==> config.mk <==
export PLATFORM = asap7
export DESIGN_NAME = imem_loader
export DESIGN_NICKNAME = d
export VERILOG_FILES = /design/src/rtl/imem_loader.sv
export SDC_FILE = /design/constraint.sdc
export NUM_CORES = 1
export LEC_CHECK = 0
export BUFFER_PORTS_ARGS = -buffer_cell BUFx2_ASAP7_75t_R
export CAP_MARGIN = 20
export CORE_MARGIN = 2
export CORE_UTILIZATION = 48
export CORNER = WC
export CTS_CLUSTER_SIZE = 28
export DETAILED_ROUTE_END_ITERATION = 10
export HOLD_SLACK_MARGIN = 15.0
export PLACE_DENSITY = 0.7
export SLEW_MARGIN = 20
export SYNTH_ARGS = -nofsm -noshare
export SYNTH_HDL_FRONTEND = slang
export SYNTH_SLANG_ARGS = --single-unit
==> constraint.sdc <==
# times in ps, capacitances in fF
create_clock -name clk -period 610 [get_ports clk]
set_input_delay 30.5 -clock clk [delete_from_list [all_inputs] [get_ports clk]]
set_output_delay 30.5 -clock clk [all_outputs]
set_load 1 [all_outputs]
==> src/rtl/imem_loader.sv <==
// -----------------------------------------------------------------------------
// imem_loader
//   Writer side of the instruction memory. A program image arrives as a byte
//   stream over a valid/ready handshake. The bytes are packed into 32-bit words
//   and written to consecutive word addresses starting at 0. The CPU is held in
//   stall for the whole load.
//
// Ports
//   clk          : system clock, rising edge
//   rst          : synchronous active-high reset
//   start        : one-cycle load request, honoured only in IDLE/DONE
//   word_count   : number of words to load, latched on an accepted start
//   byte_in      : stream data byte
//   byte_valid   : byte_in valid this cycle
//   byte_ready   : loader accepts a byte this cycle
//   mem_we       : one-cycle write strobe per assembled word
//   mem_addr     : word address of the write
//   mem_wdata    : assembled instruction word
//   busy         : load in progress
//   done         : load complete, held until the next accepted start or reset
//   cpu_stall    : copy of busy, freezes fetch while memory is rewritten
//   overflow_err : requested word_count exceeded DEPTH (load was clamped)
// -----------------------------------------------------------------------------
module imem_loader #(
  parameter int ADDR_W     = 12,
  parameter int DEPTH      = 128,
  parameter bit BIG_ENDIAN = 1'b0
) (
  input  logic              clk,
  input  logic              rst,
  input  logic              start,
  input  logic [ADDR_W-1:0] word_count,
  input  logic [7:0]        byte_in,
  input  logic              byte_valid,
  output logic              byte_ready,
  output logic              mem_we,
  output logic [ADDR_W-1:0] mem_addr,
  output logic [31:0]       mem_wdata,
  output logic              busy,
  output logic              done,
  output logic              cpu_stall,
  output logic              overflow_err
);

  typedef enum logic [1:0] {
    S_IDLE  = 2'd0,
    S_RECV  = 2'd1,
    S_WRITE = 2'd2,
    S_DONE  = 2'd3
  } state_e;

  // One extra bit so word_count can be compared against DEPTH without truncation.
  localparam logic [ADDR_W:0] DEPTH_EXT = (ADDR_W+1)'(DEPTH);

  state_e            state_q;
  logic [1:0]        lane_q;
  logic [ADDR_W-1:0] idx_q;
  logic [ADDR_W-1:0] target_q;
  logic [31:0]       word_q;
  logic              byte_ready_q;
  logic              mem_we_q;
  logic [ADDR_W-1:0] mem_addr_q;
  logic [31:0]       mem_wdata_q;
  logic              busy_q;
  logic              done_q;
  logic              overflow_err_q;

  logic              xfer_d;
  logic              over_d;
  logic [ADDR_W-1:0] target_d;
  logic [ADDR_W-1:0] idx_d;
  logic [31:0]       word_d;

  // Byte lane that the n-th byte of a word lands in.
  function automatic logic [1:0] lane_sel(input logic [1:0] cnt);
    if (BIG_ENDIAN) begin
      return 2'd3 - cnt;
    end else begin
      return cnt;
    end
  endfunction

  // Replace one byte lane of a word.
  function automatic logic [31:0] insert_byte(input logic [31:0] w,
                                              input logic [1:0]  lane,
                                              input logic [7:0]  b);
    logic [31:0] r;
    r = w;
    r[{lane, 3'b000} +: 8] = b;
    return r;
  endfunction

  // Next-state helpers: handshake, length clamp, word index step, merged word.
  always_comb begin
    xfer_d   = byte_valid & byte_ready_q;
    over_d   = ({1'b0, word_count} > DEPTH_EXT);
    if (over_d) begin
      target_d = DEPTH_EXT[ADDR_W-1:0];
    end else begin
      target_d = word_count;
    end
    idx_d    = idx_q + ADDR_W'(1);
    // Includes the byte being transferred now, so the write data is complete
    // on the same edge that moves the FSM into WRITE.
    word_d   = insert_byte(word_q, lane_sel(lane_q), byte_in);
  end

  // Loader FSM with registered outputs.
  always_ff @(posedge clk) begin
    if (rst) begin
      state_q        <= S_IDLE;
      lane_q         <= 2'd0;
      idx_q          <= {ADDR_W{1'b0}};
      target_q       <= {ADDR_W{1'b0}};
      word_q         <= 32'd0;
      byte_ready_q   <= 1'b0;
      mem_we_q       <= 1'b0;
      mem_addr_q     <= {ADDR_W{1'b0}};
      mem_wdata_q    <= 32'd0;
      busy_q         <= 1'b0;
      done_q         <= 1'b0;
      overflow_err_q <= 1'b0;
    end else begin
      mem_we_q <= 1'b0;
      case (state_q)
        S_IDLE, S_DONE: begin
          if (start) begin
            target_q       <= target_d;
            overflow_err_q <= over_d;
            idx_q          <= {ADDR_W{1'b0}};
            lane_q         <= 2'd0;
            word_q         <= 32'd0;
            if (target_d == {ADDR_W{1'b0}}) begin
              // Empty load completes immediately; busy never rises.
              state_q <= S_DONE;
              done_q  <= 1'b1;
            end else begin
              state_q      <= S_RECV;
              done_q       <= 1'b0;
              busy_q       <= 1'b1;
              byte_ready_q <= 1'b1;
            end
          end
        end
        S_RECV: begin
          if (xfer_d) begin
            word_q <= word_d;
            lane_q <= lane_q + 2'd1;
            if (lane_q == 2'd3) begin
              state_q      <= S_WRITE;
              byte_ready_q <= 1'b0;
              mem_we_q     <= 1'b1;
              mem_addr_q   <= idx_q;
              mem_wdata_q  <= word_d;
            end
          end
        end
        S_WRITE: begin
          idx_q <= idx_d;
          if (idx_d == target_q) begin
            state_q <= S_DONE;
            busy_q  <= 1'b0;
            done_q  <= 1'b1;
          end else begin
            state_q      <= S_RECV;
            byte_ready_q <= 1'b1;
          end
        end
        default: begin
          state_q      <= S_IDLE;
          busy_q       <= 1'b0;
          byte_ready_q <= 1'b0;
        end
      endcase
    end
  end

  assign byte_ready   = byte_ready_q;
  assign mem_we       = mem_we_q;
  assign mem_addr     = mem_addr_q;
  assign mem_wdata    = mem_wdata_q;
  assign busy         = busy_q;
  assign done         = done_q;
  assign cpu_stall    = busy_q;
  assign overflow_err = overflow_err_q;

endmodule
==> impl_metrics.json, run 1 <==
{
  "status": "complete, no violations",
  "netlist_area_um2": 68.1,
  "cts_htree_levels": 3,
  "hold_violations": 0,
  "diodes": 0,
  "gr-usage-m4_pct": 2.54,
  "combinationalPowerShare_pct": 10.1,
  "synthToLayoutAreaGrowth_pct": 10.9,
  "setup_violations": 0,
  "core_um2": 137,
  "syn_nets": 585,
  "finalWeightedCongestion": 0.540,
  "post-cts-setup-buffers": 0,
  "r2r_start": "idx_q[0]",
  "avgRoutedWirePerCell_um": 1.96,
  "grtUsagem2_pct": 15.2,
  "tns_ps": 0,
  "viasPerCell": 6.71,
  "synth_area_per_cell_um2": 0.121,
  "p_seq_share_pct": 56.3,
  "dr.pass1.iters": 2,
  "port_buffers": 73,
  "insertion_delay_ps": 98,
  "drive_above_1_share_pct": 37.4,
  "cp-start-kind": "flop",
  "r2r_end": "state_q[1]",
  "whs_endpoint": "word_q[9]",
  "critPathLaunch": "idx_q[0]",
  "leakagePower_nw": 1020,
  "die_w_um": 15.9,
  "grt_usage_pct": 6.63,
  "drv_cap": 0,
  "design.die.area_um2": 253,
  "fmax_mhz": 1840,
  "grt_pass1_vias": 4231,
  "power_uw": 269,
  "clkPwrFrac_pct": 33.6,
  "clock-sinks": 97,
  "io_pins": 74,
  "overflow": 0,
  "start_util_pct": 49.6,
  "synth_seq_cells": 97,
  "hold_class": "primary input to flop",
  "clk_pin_slew_worst_paths_ps": 47,
  "final_cell_mix": "BUFx2 (106), INVx1 (97), DFFHQNx1 (97), AO21x1 (47), AND2x2 (38)",
  "finClkSkew_ps": 8.80,
  "fin_crit_ps": 545,
  "powerDensity_mw_per_mm2": 3560,
  "yosysTopAreaCell": "DFFHQNx1",
  "rsz0062_at_grt": "no",
  "via_count": 4686,
  "dp_hpwl_um": 992,
  "drc": 0,
  "end_kind": "flop",
  "drv_slew": 0,
  "drt_first_iter_violations": 100,
  "rr_worst_depth": 8,
  "hold_start": "byte_in[1]",
  "yosysUniqueCellTypes": 26,
  "mostFrequentLayoutCell": "BUFx2",
  "grt_max_degree": 50,
  "hold_depth": 4,
  "grt_pass1_wl_um": 2140,
  "cts_tree": "done",
  "use_m3_pct": 12.5,
  "num_rows": 43,
  "drtAntennaViolNets": 0,
  "switchingPower_uw": 68.9,
  "netlist_instances": 561,
  "intPower_uw": 199,
  "critPathKind": "flop to flop",
  "numCtsBuffers": 9,
  "ys_seq_area_share_pct": 41.5,
  "synth_top_area_share_pct": 41.5,
  "root_buffer": "BUFx4",
  "arrival_ps": 616,
  "nets": 632,
  "max-slew-margin-rel_pct": 26.8,
  "die_y_um": 15.9,
  "worstMarginPinSlew_ps": 234,
  "post-route-period-util_pct": 89.3,
  "irDropWorstVdd_v": 0.00159,
  "drt-total-wl_um": 1370,
  "yosys_warnings": 1,
  "busiest_layer": "M2",
  "required_ps": 681,
  "p_sw_share_pct": 25.6,
  "synth_area_leaders": "DFFHQNx1 (42%), BUFx2 (7.5%), OA211x2 (6.3%), INVx1 (6.3%), AO21x1 (6.0%)",
  "cp_max_fo": 10,
  "reg2reg_slack_ps": 65,
  "final_core_util_pct": 55.0,
  "clock_path_buffers": 2
}
==> metal layers <==
layer  routed length, µm  vias up  part of all wire [%]
M2                   568     2528                    42
M6                     0        0                     0
M5                    54        0                   4.0
M7                     0        -                     0
M4                   119       51                   8.7
M1                     -     1898                     -
M3                   625      209                    46
==> registers in the layout (all words and copies together), names as in the netlist <==
register and cells:
busy 1, byte_ready 1, done 1, idx_q 12, lane_q 2, mem_addr 12, mem_wdata 32, mem_we 1
overflow_err 1, state_q 2, target_q 8, word_q 24
==> synth_stat cells (all sizes together) <==
cell type and instances:
AO22 30, AND3 14, AO21 47, OR3 17
INV 98, OA211 37, AO32 2, OAI21 5
DFFHQN 97, AOI22 1, AOI21 10, NOR2 19
OR5 2, AND4 2, AOI211 4, XNOR2 5
OR4 9, OR2 4, BUF 71, MAJ 1
AND2 38, XOR2 4, OA21 19, NAND2 25
==> cells by family (layout without fill, tap and decap cells) <==
| family | Yosys count | in the layout | share of synthesized area [%] |
|---|---|---|---|
| buffers and inverters | 169 | 220 | 13.9 |
| AOI/OAI and AO/OA | 155 | 155 | 25.2 |
| and+or+nand+nor | 130 | 130 | 17.0 |
| DFF | 97 | 97 | 41.5 |
| xor gates and xnor gates | 9 | 9 | 2.16 |
| adders and majority gates | 1 | 1 | 0.193 |
==> power groups by stage <==
| stage | registers [mW] | clock network (mW) | logic [mW] |
|---|---|---|---|
| after floorplan | 0.157 | 0 | 0.0200 |
| after global placement | 0.158 | 0 | 0.0246 |
| after detailed placement | 0.158 | 0 | 0.0249 |
| after CTS | 0.151 | 0.0914 | 0.0270 |
| after global routing | 0.151 | 0.0962 | 0.0286 |
| final | 0.151 | 0.0905 | 0.0271 |
==> through the flow <==
step | worst slack (ps) | hold slack, ps | cell area (µm²) | instances
after detailed placement | 74.2 | 72.1 | 71.3 | 657
after global routing | 52.3 | 16.0 | 75.5 | 698
after floorplan | 116 | 40.0 | 68.1 | 561
after CTS | 65.6 | 16.8 | 75.4 | 697
after global placement | 84.9 | 71.0 | 71.3 | 657
final | 65.1 | 20.0 | 75.5 | 698
==> layout make-up <==
| cell class | instances | area [µm²] |
|---|---|---|
| timing repair buffer | 107 | 7.81 |
| sequential | 97 | 28.3 |
| inverter | 98 | 4.30 |
| fill | 698 | 61.8 |
| clock buffer | 11 | 1.47 |
| tap | 86 | 2.51 |
| clock inverter | 4 | 0.787 |
| multi-input combinational | 295 | 30.3 |
==> how the worst max path moves through the flow <==
stage	endpoint	slack, ps	cells after the start
detailed placement	state_q[1]	74	8
global placement	state_q[1]	85	8
finish	state_q[1]	65	8
floorplan	state_q[1]	116	7
CTS	state_q[1]	66	8
global route	state_q[1]	52	8
==> critical path, stage by stage (launching register included) <==
cell and delay (ps):
DFFHQNx1 117, OR4x1 77, BUFx2 55, OR3x1 56
XNOR2x1 36, AO21x1 36, OR4x1 77, AND3x1 42
AOI211x1 22
==> what timing repair did <==
item	CTS	global route
resized for setup	0	0
hold buffers	25	1
hold endpoints to repair	40	2
Power figures use the tool's default switching activity.
==> run 2, diff against run 1 <==
--- a/config.mk
+++ b/config.mk
@@ -13,7 +13,9 @@
 export CTS_CLUSTER_SIZE = 28
 export DETAILED_ROUTE_END_ITERATION = 10
 export HOLD_SLACK_MARGIN = 15.0
-export PLACE_DENSITY = 0.7
+export PLACE_DENSITY = 0.73
+export RECOVER_POWER = 25
+export REMOVE_ABC_BUFFERS = 1
 export SLEW_MARGIN = 20
 export SYNTH_ARGS = -nofsm -noshare
 export SYNTH_HDL_FRONTEND = slang
==> constraint.sdc (replaced) <==
# times in ps, capacitances in fF
create_clock -name clk -period 455 [get_ports clk]
set_input_delay 22.75 -clock clk [delete_from_list [all_inputs] [get_ports clk]]
set_output_delay 22.75 -clock clk [all_outputs]
set_load 1 [all_outputs]
==> impl_metrics.json, run 2 (synthesis results as in run 1) <==
{
  "drv_cap": 0,
  "grtUsagem2_pct": 15.1,
  "finClkSkew_ps": 6.59,
  "final_core_util_pct": 58.2,
  "drt-total-wl_um": 1390,
  "port_buffers": 73,
  "max-slew-margin-rel_pct": 31.3,
  "clock_path_buffers": 2,
  "hold_ws_ps": 24.5,
  "busiest_layer": "M2",
  "r2r_start": "idx_q[0]",
  "io_pins": 74,
  "hold_class": "primary input to flop",
  "reg2reg_slack_ps": -40,
  "core_um2": 137,
  "design.die.area_um2": 253,
  "combinationalPowerShare_pct": 9.9,
  "start_util_pct": 49.6,
  "largest_register_ffs": 32,
  "viasPerCell": 6.56,
  "p_seq_share_pct": 49.2,
  "die_y_um": 15.9,
  "diodes": 0,
  "gr-usage-m4_pct": 2.37,
  "worstMarginPinSlew_ps": 220,
  "leakagePower_nw": 1130,
  "whs_endpoint": "lane_q[0]",
  "cts_htree_levels": 3,
  "fin_crit_ps": 495,
  "nets": 678,
  "die_w_um": 15.9,
  "cp-start-kind": "flop",
  "mostFrequentLayoutCell": "BUFx2",
  "grt_max_degree": 38,
  "cp_max_fo": 4,
  "cts_tree": "done",
  "rsz0062_at_grt": "yes",
  "r2r_end": "state_q[1]",
  "drv_slew": 0,
  "clock-sinks": 97,
  "post-route-period-util_pct": 109,
  "status": "complete, but fails checks",
  "fmax_mhz": 2020,
  "num_rows": 43,
  "required_ps": 523,
  "drtAntennaViolNets": 0,
  "setup_ws_ps": -40.5,
  "hold_violations": 0,
  "hold_depth": 5,
  "switchingPower_uw": 91.2,
  "avgRoutedWirePerCell_um": 1.87,
  "powerDensity_mw_per_mm2": 5150,
  "numCtsBuffers": 9,
  "intPower_uw": 319,
  "drive_above_1_share_pct": 41.9,
  "clk_pin_slew_worst_paths_ps": 42,
  "use_m3_pct": 13.7,
  "overflow": 0,
  "rr_worst_depth": 7,
  "via_count": 4881,
  "end_kind": "flop",
  "dp_hpwl_um": 1010,
  "critPathKind": "flop to flop",
  "violations": "negative setup slack",
  "drt_first_iter_violations": 108,
  "drc": 0,
  "synthToLayoutAreaGrowth_pct": 17.3,
  "finalWeightedCongestion": 0.529,
  "insertion_delay_ps": 97,
  "grt_usage_pct": 6.82,
  "hold_start": "byte_valid",
  "irDropWorstVdd_v": 0.00269,
  "grt_pass1_vias": 4592,
  "setup_violations": 3,
  "p_sw_share_pct": 22.2,
  "final_cell_mix": "BUFx2 (142), INVx1 (97), DFFHQNx1 (97), AO21x1 (47)",
  "arrival_ps": 563,
  "clkPwrFrac_pct": 40.9,
  "root_buffer": "BUFx4",
  "grt_pass1_wl_um": 2240,
  "dr.pass1.iters": 3
}
-- run 2: changes by cell type in the layout (fill, tap and decap cells not counted) --
| cell | delta |
|---|---|
| BUFx3 | +8 |
| AND2x4 | +1 |
| INVx3 | -2 |
| AND2x2 | -1 |
| BUFx24 | +3 |
| NOR2x2 | +1 |
| NOR2x1 | -1 |
| BUFx2 | +36 |
| BUFx6f | +2 |
| CKINVDCx5p33 | -2 |
| BUFx5 | +1 |
-- run 2: worst max path at each step --
stage                         start           to  slack, ps  depth (start not counted)
final                      idx_q[0]   state_q[1]        -40                          7
after global placement     idx_q[0]   state_q[1]        -28                          8
after floorplan           lane_q[0]  mem_addr[0]       -112                          4
after CTS                  idx_q[0]   state_q[1]        -38                          7
after detailed placement   idx_q[0]   state_q[1]        -33                          8
after global routing       idx_q[0]   state_q[1]        -54                          8
-- run 2: repair_timing --
item                                   4_1_cts  5_1_grt
endpoints found under the hold margin       45        0
resized for setup                            6        1
hold buffers                                34        0
setup endpoints to repair                   11       28
setup buffers                                1        4
pin swaps                                    3        2
-- run 2: layout make-up --
class / instances / area [µm²]
multi-input combinational: 295 / 30.4
inverter: 98 / 4.30
timing repair buffer: 153 / 11.5
fill: 680 / 57.4
sequential: 97 / 28.3
tap: 86 / 2.51
clock buffer: 15 / 2.86
-- run 2: critical path: stages, from the launching register on --
cell      delay, ps
DFFHQNx1        101
OR4x1            67
OR3x1            57
XNOR2x1          34
OR5x1            65
OR4x1            78
AND3x1           40
AOI211x1         25
-- run 2: routing by layer --
metal / vias to the layer above / share of wire [%] / wire (µm)
M7: - / 0 / 0
M6: 0 / 0 / 0
M5: 0 / 2.8 / 39
M4: 45 / 8.4 / 117
M3: 222 / 48 / 673
M2: 2623 / 40 / 563
M1: 1991 / - / -
-- run 2: metrics by stage --
stage          TNS [ps]  instance area (µm²)  power (mW)  cells  worst slack (ps)
3_3_place_gp      -75.6                 74.0       0.247    690             -27.8
3_5_place_dp      -92.5                 74.0       0.247    690             -33.3
4_1_cts           -92.7                 79.5       0.412    740             -37.5
5_1_grt            -144                 79.9       0.421    744             -53.8
6_report          -99.4                 79.9       0.411    744             -40.5
2_1_floorplan     -5642                 62.9       0.233    490              -112
-- run 2: power groups by stage --
stage	Combinational (mW)	Sequential, mW	Clock (mW)
after floorplan	0.0219	0.211	0
after global placement	0.0363	0.211	0
after detailed placement	0.0366	0.211	0
after CTS	0.0406	0.202	0.169
after global routing	0.0429	0.202	0.176
final	0.0409	0.202	0.168
==> run 3, diff against run 2 <==
--- a/config.mk
+++ b/config.mk
@@ -5,15 +5,15 @@
 export SDC_FILE = /design/constraint.sdc
 export NUM_CORES = 1
 export LEC_CHECK = 0
-export BUFFER_PORTS_ARGS = -buffer_cell BUFx2_ASAP7_75t_R
 export CAP_MARGIN = 20
 export CORE_MARGIN = 2
 export CORE_UTILIZATION = 48
 export CORNER = WC
 export CTS_CLUSTER_SIZE = 28
 export DETAILED_ROUTE_END_ITERATION = 10
+export DONT_BUFFER_PORTS = 1
 export HOLD_SLACK_MARGIN = 15.0
-export PLACE_DENSITY = 0.73
+export PLACE_DENSITY = 0.68
 export RECOVER_POWER = 25
 export REMOVE_ABC_BUFFERS = 1
 export SLEW_MARGIN = 20
==> constraint.sdc (replaced) <==
# times in ps, capacitances in fF
create_clock -name clk -period 455 [get_ports clk]
set_input_delay 68.25 -clock clk [delete_from_list [all_inputs] [get_ports clk]]
set_output_delay 68.25 -clock clk [all_outputs]
set_load 1 [all_outputs]
==> impl_metrics.json, run 3 (synthesis results as in run 1) <==
{
  "rr_worst_depth": 8,
  "grt_usage_pct": 6.74,
  "worstPathCellList": "OR4x1 > BUFx6f > OR3x1 > XNOR2x1 > AO21x1 > OR4x1 > AND3x1 > AOI211x1",
  "grt_max_degree": 43,
  "end_kind": "flop",
  "dp_hpwl_um": 994,
  "hold_ws_ps": -39.1,
  "overflow": 0,
  "reg2reg_slack_ps": -33,
  "drtAntennaViolNets": 0,
  "hold_depth": 1,
  "clock_path_buffers": 2,
  "setup_violations": 3,
  "drive_above_1_share_pct": 35.8,
  "design.die.area_um2": 253,
  "num_rows": 43,
  "io_pins": 74,
  "cp-start-kind": "flop",
  "leakagePower_nw": 1030,
  "violations": "negative hold slack, negative setup slack",
  "r2r_start": "idx_q[1]",
  "hold_class": "primary input to flop",
  "avgRoutedWirePerCell_um": 2.05,
  "r2r_end": "state_q[1]",
  "fin_area_um2": 74.8,
  "final_cell_mix": "INVx1 (97), DFFHQNx1 (97), BUFx2 (74), AO21x1 (47)",
  "route.m3.wl_um": 668,
  "pre_cts_ws_ps": -32.3,
  "grt_pass1_vias": 4370,
  "whs_endpoint": "idx_q[10]",
  "clkPwrFrac_pct": 37.9,
  "crit_family": "simple AND/OR/NAND/NOR gates",
  "worstMarginPinSlew_ps": 159,
  "root_buffer": "BUFx4",
  "cts_htree_levels": 3,
  "critical-path-slowest-cell": "DFFHQNx1",
  "clock-sinks": 97,
  "power_uw": 383,
  "drc": 0,
  "cts_hold_buf": 46,
  "via_count": 4622,
  "cp_max_fo": 7,
  "diodes": 0,
  "finalWeightedCongestion": 0.561,
  "start_util_pct": 49.6,
  "insertion_delay_ps": 96,
  "cpPeakStageDelay_ps": 94,
  "intPower_uw": 294,
  "viasPerCell": 6.81,
  "grt_pass1_wl_um": 2180,
  "drv_slew": 0,
  "combinationalPowerShare_pct": 9.3,
  "post-route-period-util_pct": 107,
  "drv_cap": 0,
  "die_w_um": 15.9,
  "fin_crit_ps": 488,
  "required_ps": 529,
  "cts_tree": "done",
  "hold_violations": 12,
  "largest_register_ffs": 32,
  "wl_m2_um": 526,
  "irDropWorstVdd_v": 0.00266,
  "critPathKind": "flop to flop",
  "rsz0062_at_grt": "yes",
  "powerDensity_mw_per_mm2": 5120,
  "arrival_ps": 562,
  "hold_start": "rst",
  "p_seq_share_pct": 52.8,
  "synthToLayoutAreaGrowth_pct": 9.81,
  "nets": 612,
  "cp_common_cell": "OR4x1",
  "numCtsBuffers": 9,
  "crit_buf_inv": 1,
  "max-slew-margin-rel_pct": 50.3,
  "dr.pass1.iters": 4,
  "clk_pin_slew_worst_paths_ps": 41,
  "tns_ps": -84.7,
  "core_um2": 137,
  "m4_length_um": 152,
  "die_y_um": 15.9,
  "setup_ws_ps": -33.1,
  "place_area_um2": 68.4,
  "p_sw_share_pct": 22.9,
  "status": "complete, but fails checks",
  "switchingPower_uw": 87.6,
  "finClkSkew_ps": 6.55,
  "topRoutingLayerUsed": "M5",
  "drt-total-wl_um": 1390,
  "drt_first_iter_violations": 115,
  "fmax_mhz": 2050,
  "port_buffers": 0
}
[run 3: changes by cell type in the layout (fill, tap and decap cells not counted), sizes merged]
cell  delta
INV      +1
BUF     -66
[run 3: worst max path at each step]
stage / start / to / slack [ps] / depth (start not counted)
after CTS: idx_q[1] / state_q[1] / -30 / 8
after global placement: idx_q[1] / state_q[1] / -26 / 8
after floorplan: lane_q[0] / mem_addr[0] / -112 / 4
final: idx_q[1] / state_q[1] / -33 / 8
after global routing: idx_q[1] / state_q[1] / -48 / 8
after detailed placement: idx_q[1] / state_q[1] / -32 / 8
[run 3: routing by layer]
| metal | vias to the layer above | track usage (%) |
|---|---|---|
| M4 | 50 | 2.84 |
| M5 | 0 | 2.12 |
| M1 | 1860 | - |
| M6 | 0 | 0 |
| M7 | - | 0 |
| M3 | 225 | 13.6 |
| M2 | 2487 | 14.2 |
[run 3: power by group through the flow]
| stage | combinational (mW) | sequential [mW] | clock [mW] |
|---|---|---|---|
| 3_3_place_gp | 0.0299 | 0.211 | 0 |
| 6_report | 0.0355 | 0.202 | 0.145 |
| 4_1_cts | 0.0354 | 0.202 | 0.146 |
| 3_5_place_dp | 0.0302 | 0.211 | 0 |
| 2_1_floorplan | 0.0219 | 0.211 | 0 |
| 5_1_grt | 0.0377 | 0.202 | 0.152 |
[run 3: metrics by stage]
step	cells	util (%)
2_1_floorplan	490	-
3_3_place_gp	613	49.8
3_5_place_dp	613	49.8
4_1_cts	679	54.3
5_1_grt	679	54.5
6_report	679	54.5
[run 3: area by class of cell]
class	count	area [µm²]
Fill cell	738	62.5
Multi-Input combinational cell	295	30.5
Sequential cell	97	28.3
Timing Repair Buffer	87	6.79
Inverter	98	4.30
Tap cell	86	2.51
Clock buffer	15	2.35
Clock inverter	1	0.0729
[run 3: worst register-to-register path, stage delays in order (launching register included)]
cell and delay [ps]:
DFFHQNx1 94, OR4x1 74, BUFx6f 38, OR3x1 49
XNOR2x1 36, AO21x1 35, OR4x1 76, AND3x1 41
AOI211x1 23
[run 3: what timing repair did]
action / in CTS / in global routing
setup endpoints to repair: 3 / 42
setup buffers: 4 / 0
hold endpoints to repair: 53 / 14
gates resized for setup: 1 / 6
pin swaps: 7 / 5
